--- config.mk ---
export PLATFORM = asap7
export DESIGN_NAME = comp_serial_nbit
export DESIGN_NICKNAME = d
export VERILOG_FILES = /design/src/rtl/cmp_seq_pkg.sv /design/src/rtl/bit_cmp_cell.sv /design/src/rtl/comp_serial_nbit.sv
export SDC_FILE = /design/constraint.sdc
export NUM_CORES = 1
export LEC_CHECK = 0
export ABC_AREA = 1
export ABC_CLOCK_PERIOD_IN_PS = 850
export BUFFER_PORTS_ARGS = -buffer_cell BUFx2_ASAP7_75t_R
export CAP_MARGIN = 15
export CORE_MARGIN = 3
export CORE_UTILIZATION = 25
export CORNER = WC
export CTS_BUF_LIST = BUFx4_ASAP7_75t_R
export DETAILED_ROUTE_END_ITERATION = 7
export GPL_ROUTABILITY_DRIVEN = 0
export HOLD_SLACK_MARGIN = 3.0
export PLACE_DENSITY = 0.49
export SYNTH_ARGS = -nofsm -noshare
export SYNTH_HDL_FRONTEND = slang
export SYNTH_SLANG_ARGS = --single-unit
--- constraint.sdc ---
# times in ps, capacitances in fF
create_clock -name clk -period 850 [get_ports clk]
set_clock_uncertainty 10 [all_clocks]
set_input_delay 127.5 -clock clk [delete_from_list [all_inputs] [get_ports clk]]
set_output_delay 127.5 -clock clk [all_outputs]
set_load 2 [all_outputs]
--- src/rtl/cmp_seq_pkg.sv ---
// Shared types for the bit-serial comparator: FSM state encoding and {lt,eq,gt} result codes.
package cmp_seq_pkg;

  typedef enum logic [1:0] {
    IDLE  = 2'd0,
    SHIFT = 2'd1,
    DONE  = 2'd2
  } state_t;

  localparam logic [2:0] RES_LT   = 3'b100;
  localparam logic [2:0] RES_EQ   = 3'b010;
  localparam logic [2:0] RES_GT   = 3'b001;
  localparam logic [2:0] RES_NONE = 3'b000;

  // Map the single-bit cell outputs onto a result code; only called once the bits differ.
  function automatic logic [2:0] res_from_cell(input logic cell_g);
    return cell_g ? RES_GT : RES_LT;
  endfunction

endpackage

--- src/rtl/bit_cmp_cell.sv ---
// One-bit magnitude compare cell, purely combinational; exactly one of l/e/g is high.
module bit_cmp_cell (
  input  logic a,
  input  logic b,
  output logic l,
  output logic e,
  output logic g
);

  assign g = a & ~b;
  assign l = ~a & b;
  assign e = ~(a ^ b);

endmodule

--- src/rtl/comp_serial_nbit.sv ---
// Bit-serial WIDTH-bit magnitude comparator, MSB first; done in cycle WIDTH+1 after accept.
// Starts are ignored while busy. Macro EARLY_EXIT_EN ends the compare on the first mismatching bit.
module comp_serial_nbit
  import cmp_seq_pkg::*;
#(
  parameter int WIDTH = 8
) (
  input  logic             clk,
  input  logic             rst,
  input  logic             start,
  input  logic [WIDTH-1:0] a,
  input  logic [WIDTH-1:0] b,
  output logic             busy,
  output logic             done,
  output logic             lt,
  output logic             eq,
  output logic             gt
);

  localparam int CW = $clog2(WIDTH) + 1;

  state_t           state_q, state_d;
  logic [WIDTH-1:0] a_sh_q, a_sh_d;
  logic [WIDTH-1:0] b_sh_q, b_sh_d;
  logic [CW-1:0]    cnt_q, cnt_d;
  logic             decided_q, decided_d;
  logic [2:0]       res_q, res_d;

  logic cell_l, cell_e, cell_g;
  logic accept;

  bit_cmp_cell u_cell (
    .a (a_sh_q[WIDTH-1]),
    .b (b_sh_q[WIDTH-1]),
    .l (cell_l),
    .e (cell_e),
    .g (cell_g)
  );

  // IDLE and DONE both count as not busy, which is what makes back-to-back starts work.
  assign accept = start && (state_q != SHIFT);

  always_comb begin
    state_d   = state_q;
    a_sh_d    = a_sh_q;
    b_sh_d    = b_sh_q;
    cnt_d     = cnt_q;
    decided_d = decided_q;
    res_d     = res_q;

    unique case (state_q)
      IDLE: ;
      SHIFT: begin
        a_sh_d = a_sh_q << 1;
        b_sh_d = b_sh_q << 1;
        cnt_d  = (cnt_q == '0) ? '0 : cnt_q - CW'(1);
        // cell_l is implied by !cell_e && !cell_g; kept in the condition for readability.
        if (!decided_q && (cell_l || cell_g)) begin
          res_d     = res_from_cell(cell_g);
          decided_d = 1'b1;
`ifdef EARLY_EXIT_EN
          state_d   = DONE;
`endif
        end
        if (cnt_q == '0) begin
          state_d = DONE;
          if (!decided_q && cell_e) begin
            res_d = RES_EQ;
          end
        end
      end
      DONE:    state_d = IDLE;
      default: state_d = IDLE;
    endcase

    if (accept) begin
      state_d   = SHIFT;
      a_sh_d    = a;
      b_sh_d    = b;
      cnt_d     = CW'(WIDTH - 1);
      decided_d = 1'b0;
      res_d     = RES_NONE;
    end
  end

  always_ff @(posedge clk) begin
    if (rst) begin
      state_q   <= IDLE;
      a_sh_q    <= '0;
      b_sh_q    <= '0;
      cnt_q     <= '0;
      decided_q <= 1'b0;
      res_q     <= RES_NONE;
    end else begin
      state_q   <= state_d;
      a_sh_q    <= a_sh_d;
      b_sh_q    <= b_sh_d;
      cnt_q     <= cnt_d;
      decided_q <= decided_d;
      res_q     <= res_d;
    end
  end

  assign busy         = (state_q == SHIFT);
  assign done         = (state_q == DONE);
  assign {lt, eq, gt} = res_q;

endmodule
==> results of run 1 <==
area by class of cell:
cell class	count	area, um^2	area share, %
inverter	28	1.239	5.505
tap	62	1.808	8.031
timing repair buffer	23	1.677	7.448
sequential	26	7.582	33.68
clock inverter	1	0.05832	0.2591
multi-input combinational	89	9.842	43.72
clock buffer	3	0.3062	1.360
logic make-up after synthesis:
| group | count (synthesis) | synth area share (%) |
|---|---|---|
| simple gates | 40 | 19.21 |
| xor+xnor | 1 | 0.8221 |
| compound gates | 48 | 30.42 |
| buf+inv | 34 | 10.69 |
| flops | 26 | 38.86 |
cell usage after synthesis:
cell type	n
INVx1	27
DFFHQNx1	26
NAND2x1	23
AOI21x1	20
AOI22x1	16
NOR2x1	6
AO21x1	5
OR3x1	4
BUFx6f	3
NOR2x2	3
OA21x2	3
OAI21x1	3
AND3x1	2
BUFx2	2
AND2x2	1
AOI211x1	1
BUFx12f	1
INVx2	1
NOR3x1	1
XOR2x2	1
cell usage in the layout (no fill, tap or decap):
| cell type | n |
|---|---|
| AND2x2 | 1 |
| AOI21x1 | 20 |
| OA21x2 | 3 |
| NOR3x1 | 1 |
| NAND2x1 | 23 |
| AOI22x1 | 16 |
| XOR2x2 | 1 |
| BUFx2 | 23 |
| NOR2x2 | 3 |
| AO21x1 | 5 |
| DFFHQNx1 | 26 |
| INVx2 | 2 |
| INVx1 | 27 |
| OAI21x1 | 3 |
| NOR2x1 | 6 |
| AND3x1 | 2 |
| OR3x1 | 4 |
| AOI211x1 | 1 |
| BUFx4 | 3 |
per-layer routing:
metal | up-vias | global-route usage (%) | wire length, um
M3 | 48 | 2.901 | 131
M1 | 526 | - | -
M5 | 0 | 0.8868 | 21
M6 | 0 | 0 | 0
M2 | 620 | 4.152 | 144
M7 | - | 0 | 0
M4 | 13 | 2.131 | 59
through the flow:
| stage | setup WS (ps) | instance area, um^2 |
|---|---|---|
| floorplan | 480.1 | 19.51 |
| global placement | 390.1 | 22.15 |
| detailed placement | 383.9 | 22.15 |
| CTS | 322.8 | 22.51 |
| global route | 309.2 | 22.51 |
| finish | 326.5 | 22.51 |
how the worst min path moves through the flow:
stage	startpoint	to	slack, ps	cells after the start
after floorplan	a_sh_q[0]$_SDFFE_PP0P_	a_sh_q[0]$_SDFFE_PP0P_	86	3
final	a[0]	a_sh_q[0]$_SDFFE_PP0P_	67	3
after global placement	res_q[1]$_SDFFE_PP0P_	res_q[1]$_SDFFE_PP0P_	87	3
after detailed placement	res_q[1]$_SDFFE_PP0P_	res_q[1]$_SDFFE_PP0P_	88	3
after CTS	b[0]	b_sh_q[0]$_SDFFE_PP0P_	64	3
after global routing	b[0]	b_sh_q[0]$_SDFFE_PP0P_	63	3
power by group through the flow:
stage          Combinational [mW]  Sequential, mW  Clock (mW)
3_3_place_gp               0.0155          0.0334           0
3_5_place_dp               0.0155          0.0334           0
5_1_grt                    0.0163          0.0323      0.0152
6_report                   0.0153          0.0322      0.0138
2_1_floorplan              0.0138          0.0333           0
4_1_cts                    0.0155          0.0322      0.0146
flip-flops by register name (all words and copies together), names as in the netlist:
| signal | cells |
|---|---|
| b_sh_q | 8 |
| decided_q | 1 |
| state_q | 2 |
| cnt_q | 4 |
| res_q | 3 |
| a_sh_q | 8 |
worst min-delay path, cell delays in order:
cell and delay [ps]:
BUFx2 24, AOI22x1 15, NOR2x1 14
==> key figures, run 1 <==
Run status
  – Status: finished, final reports clean

Route
  – Starting DRT DRC Count: 17
  – WL/cell: 1.539 um
  – Drt total wl: between 300 and 400 um
  – Final ANT Viol Nets: 0
  – Routed vias/inst: 5.203
  – Drt first pass iters: 4
  – Vias: between 1000 and 1500
  – DRC errors left: 0

Power
  – Clock power share: 22.5%
  – Switching share of total power: 31.19%
  – Pint: 0.04188 mW
  – P_sw: approximately 0.019 mW
  – Peak supply drop: ~0.8 mV
  – Leakage power figure: 223.7 nW
  – Combinational Power Share: 25.0%
  – Pwr dens: 2718 nW/um^2
  – Reg power frac: 52.6%
  – Total power: 0.06119 mW

Finish
  – Layout cell share with drive strength beyond 1: 21.18%
  – Area Growth Syn to Fin: 15.40%
  – # diodes: 0
  – Fill cells: 367
  – Util after Layout: 30.56%
  – Nets: 190
  – Final Non-Filler Cells: 232

CTS
  – TritonCTS Buffers: 3
  – Hold_buf cts: 0
  – Postcts setup bufs: 0
  – CTS sink count: 26
  – CTS clk-pin slew, worst paths: between 40 and 50 ps
  – Clk root buf: BUFx4
  – CTS resizes: 0
  – CTS max path bufs: 2
  – Clock Latency Late Sink: 77 ps
  – CTS tree: done
  – # H-tree levels: 1

Floorplan
  – Die Ht: 14.83 um
  – I/O pin cnt: 24
  – Die width: 14.83 um
  – Initial Util: 26.48%
  – Die footprint: 220.0 um^2
  – Core box area: about 74 um^2
  – Rows: 31

Logic synthesis
  – Synth Area per Inst: 0.1309 um^2
  – Distinct cells, synth: 20
  – Register area share after synthesis: about two fifths
  – Synthesized cell area: 19.51 um^2
  – Post-synth top area share: 38.86%
  – Post-synth top area cell: DFFHQNx1
  – Mapped Cells: approximately 150
  – Largest cells by area after synthesis: DFFHQNx1, AOI22x1, AOI21x1
  – Synth Warn #: 1
  – Post-Syn Nets: 168
  – Flop and latch count out of synthesis: 26

Critical path
  – R2R Path Start: state_q[1]$_SDFFE_PP0P_
  – Max FO, Critical Path: 22
  – Worst Setup SP: state_q[1]$_SDFFE_PP0P_
  – Crit start category: flip-flop
  – Critical path data required time: 713 ps
  – Levels on crit path: 3
  – Slowest stage delay, CP: 103 ps
  – Cell chain of the critical path: INVx2 > NOR2x2 > BUFx2
  – WS Path Type: reg -> out
  – CP top delay family: flip-flops
  – Setup crit end: busy
  – CP Capture Type: output port
  – Reg2reg setup slack: 390 ps
  – CP bufs+invs: 2
  – CP max-delay cell: DFFHQNx1
  – Reg2reg path depth: 5
  – Data arrival, critical path: ~390 ps
  – FF-to-FF End: cnt_q[2]$_SDFFE_PP0P_

Timing
  – Finish-stage setup viols: 0
  – Setup Total Neg Slack: 0 ps
  – Max Freq: between 1500 and 2000 MHz
  – Min Clock Period, post-route: 523.5 ps
  – Slew @ Worst Pin: 208.5 ps
  – Hold_ws: 66.93 ps
  – Slew margin rel.: 34.85%
  – Final Hold Vio Count: 0
  – Unrepaired setup endpoints after global routing: no
  – Max-slew violation count: 0
  – Final period util: 61.59%

Global route
  – Congestion Overflow GR: 0
  – Vias in the first global route: 1132
  – Total Routing Usage GR: roughly 2%
  – Largest net degree at the start of global routing: 23
  – First-pass GRT wire length: 568 um

Min path
  – Min-delay worst type: in -> reg

Placed design
  – Port buffer count: 23
  – Final HPWL DP: 278.2 um
  – Placed cell count: around 230

Flow run
  – Maximum capacitance violations: 0
No activity file was read; power rests on OpenSTA's default activity.
==> run 2, diff against run 1 <==
--- a/config.mk
+++ b/config.mk
@@ -5,8 +5,8 @@
 export SDC_FILE = /design/constraint.sdc
 export NUM_CORES = 1
 export LEC_CHECK = 0
-export ABC_AREA = 1
-export ABC_CLOCK_PERIOD_IN_PS = 850
+export ABC_AREA = 0
+export ABC_CLOCK_PERIOD_IN_PS = 434
 export BUFFER_PORTS_ARGS = -buffer_cell BUFx2_ASAP7_75t_R
 export CAP_MARGIN = 15
 export CORE_MARGIN = 3
@@ -16,7 +16,7 @@
 export DETAILED_ROUTE_END_ITERATION = 7
 export GPL_ROUTABILITY_DRIVEN = 0
 export HOLD_SLACK_MARGIN = 3.0
-export PLACE_DENSITY = 0.49
+export PLACE_DENSITY = 0.5
 export SYNTH_ARGS = -nofsm -noshare
 export SYNTH_HDL_FRONTEND = slang
 export SYNTH_SLANG_ARGS = --single-unit
==> constraint.sdc (replaced) <==
# times in ps, capacitances in fF
create_clock -name clk -period 434 [get_ports clk]
set_clock_uncertainty 10 [all_clocks]
set_input_delay 65.1 -clock clk [delete_from_list [all_inputs] [get_ports clk]]
set_output_delay 65.1 -clock clk [all_outputs]
set_load 2 [all_outputs]
==> run 2 against run 1 <==
  * Utilization is 0.70 points lower
  * Non-clock buffer count increased by 2
  * Synthesized cell count is 11% lower
  * Flip-flop and latch count stayed put
  * Cell area shrank 3.5%
  * Sequential power is 110% higher
  * Worst setup slack lost 300 ps
  * Largest cell class unchanged
  * Highest routed layer unchanged
==> key figures, run 2 <==
Critical path
  – Reg2reg setup slack: slightly below 90 ps
  – Cell chain of the critical path: INVx3 > NAND2x2 > INVx2 > BUFx2
  – Data arrival, critical path: 331 ps
  – WS Path Type: reg -> out
  – Crit start category: flip-flop
  – Critical path data required time: 359 ps
  – Reg2reg path depth: 5
  – Worst Setup SP: state_q[0]$_SDFFE_PP0P_
  – Slowest stage delay, CP: 102 ps
  – CP Capture Type: output port
  – Max FO, Critical Path: 13
  – FF-to-FF End: a_sh_q[2]$_SDFFE_PP0P_
  – CP max-delay cell: DFFHQNx1
  – Setup crit end: busy
  – R2R Path Start: state_q[0]$_SDFFE_PP0P_

Route
  – Routed vias/inst: 5.817
  – Drt total wl: 384 um
  – Starting DRT DRC Count: between 40 and 50
  – Vias: roughly 1200
  – WL/cell: 1.803 um
  – Final ANT Viol Nets: 0
  – Drt first pass iters: 3
  – DRC errors left: 0

Logic synthesis
  – Register area share after synthesis: between 30% and 40%
  – Synth async-reset ratio: 0%
  – Synth Area per Inst: between 0.1 and 0.15 um^2
  – Post-synth top area share: 39.63%
  – Synthesized cell area: 19.13 um^2
  – Synth Warn #: 1
  – Distinct cells, synth: 27
  – Most numerous cell in the Yosys netlist: DFFHQNx1
  – Post-synth top area cell: DFFHQNx1
  – Most frequent cells after synthesis: DFFHQNx1, NAND2x1, AOI211x1, OA211x2, INVx1
  – Flop and latch count out of synthesis: 26
  – Largest cells by area after synthesis: DFFHQNx1, AOI211x1, OA211x2
  – Ys flop type: DFFHQNx1
  – Post-Syn Nets: 152
  – Mapped Cells: 133

Floorplan
  – Die Ht: roughly 15 um
  – I/O pin cnt: 24
  – Die footprint: 217.5 um^2
  – Die width: around 15 um
  – Core box area: 72.77 um^2
  – Initial Util: 26.29%
  – Rows: 31

Finish
  – Commonest non-fill, non-tap cell in the layout: DFFHQNx1
  – Final Non-Filler Cells: 213
  – Layout cell share with drive strength beyond 1: a little over a third
  – # diodes: 0
  – Top flop regs: a_sh_q: 8 flops, b_sh_q: 8 flops, cnt_q: 4 flops
  – Most frequent cells in the layout: DFFHQNx1, BUFx2, NAND2x1
  – Nets: ~170
  – Design Area, Final: 21.72 um^2
  – Area Growth Syn to Fin: 13.57%
  – Fill cells: 342

Global route
  – First-pass GRT wire length: 615 um
  – Largest net degree at the start of global routing: 36
  – Gr busiest metal: M2
  – Total Routing Usage GR: 2.228%
  – Vias in the first global route: 1252
  – M2 Usage GRT: around 4.4%
  – M3 usage: 3.685%
  – GRT M4 Usage: 1.891%
  – Congestion Overflow GR: 0

CTS
  – Clk root buf: BUFx4
  – CTS max path bufs: 2
  – CTS tree: done
  – Hold_buf cts: 0
  – CTS clk-pin slew, worst paths: 39 ps
  – CTS sink count: 26
  – TritonCTS Buffers: 3
  – Clock Latency Late Sink: 77 ps
  – Postcts setup bufs: 0
  – # H-tree levels: 1
  – CTS resizes: 0

Flow run
  – Maximum capacitance violations: 0

Timing
  – Max Freq: 2462 MHz
  – Slew @ Worst Pin: 220.1 ps
  – Unrepaired setup endpoints after global routing: no
  – Final Hold Vio Count: 0
  – Final period util: 93.58%
  – Finish-stage setup viols: 0
  – Min Clock Period, post-route: 406.1 ps
  – Max-slew violation count: 0
  – Hold_ws: 27.64 ps
  – Slew margin rel.: 31.21%
  – Setup Total Neg Slack: 0 ps

Placed design
  – Area post-placement: 21.42 um^2
  – Port buffer count: 23
  – Placed cell count: 210
  – Final HPWL DP: approximately 290 um

Run status
  – Status: finished, final reports clean

Power
  – Leakage power figure: ~200 nW
  – Peak supply drop: ~1.2 mV
  – Pwr dens: between 5000 and 6000 nW/um^2

Min path
  – Min-delay worst type: in -> reg
## run 2: power breakdown
part | switching [mW] | internal, mW | total [mW]
Clock | 0.0157 | 0.00986 | 0.0256
Sequential | 0.00393 | 0.0623 | 0.0663
Combinational | 0.0143 | 0.0142 | 0.0286
## run 2: area by class of cell
cell class / instances / area [um^2] / area share (%)
Clock buffer: 3 / 0.3062 / 1.409
Inverter: 13 / 0.6124 / 2.819
Multi-Input combinational cell: 84 / 9.594 / 44.16
Sequential cell: 26 / 7.582 / 34.90
Tap cell: 62 / 1.808 / 8.322
Timing Repair Buffer: 25 / 1.823 / 8.389
## run 2: worst min path at each step
stage,endpoint,cells after the start,from
6_report,a_sh_q[0]$_SDFFE_PP0P_,3,a[0]
5_1_grt,a_sh_q[0]$_SDFFE_PP0P_,3,a[0]
4_1_cts,a_sh_q[0]$_SDFFE_PP0P_,3,a[0]
3_5_place_dp,a_sh_q[4]$_SDFFE_PP0P_,1,a_sh_q[3]$_SDFFE_PP0P_
3_3_place_gp,b_sh_q[4]$_SDFFE_PP0P_,1,b_sh_q[3]$_SDFFE_PP0P_
2_1_floorplan,decided_q$_SDFFE_PP0P_,1,decided_q$_SDFFE_PP0P_
## run 2: logic make-up after synthesis
kind of cell    synth area share [%]
compound gates                 33.08
simple gates                   16.23
flops                          39.63
buf+inv                        10.21
xor+xnor                      0.8384
## run 2: critical path: cells and delay by family, from the launching register on
family                 cells  cell delay (ps)
AND/OR/NAND/NOR            1               17
flip-flops                 1              102
buffers and inverters      3              132
## run 2: through the flow
step	util, %	total power, mW	setup WS [ps]
after global placement	29.43	0.09687	87.27
after floorplan	-	0.09428	144.8
after detailed placement	29.43	0.09723	82.31
final	29.85	0.1205	27.85
after global routing	29.85	0.1249	15.71
after CTS	29.85	0.1214	26.59
## run 2: metal layers
metal	up-vias	wire length, um
M7	-	0
M6	0	0
M5	0	26
M4	12	50
M3	47	162
M2	673	145
M1	507	-
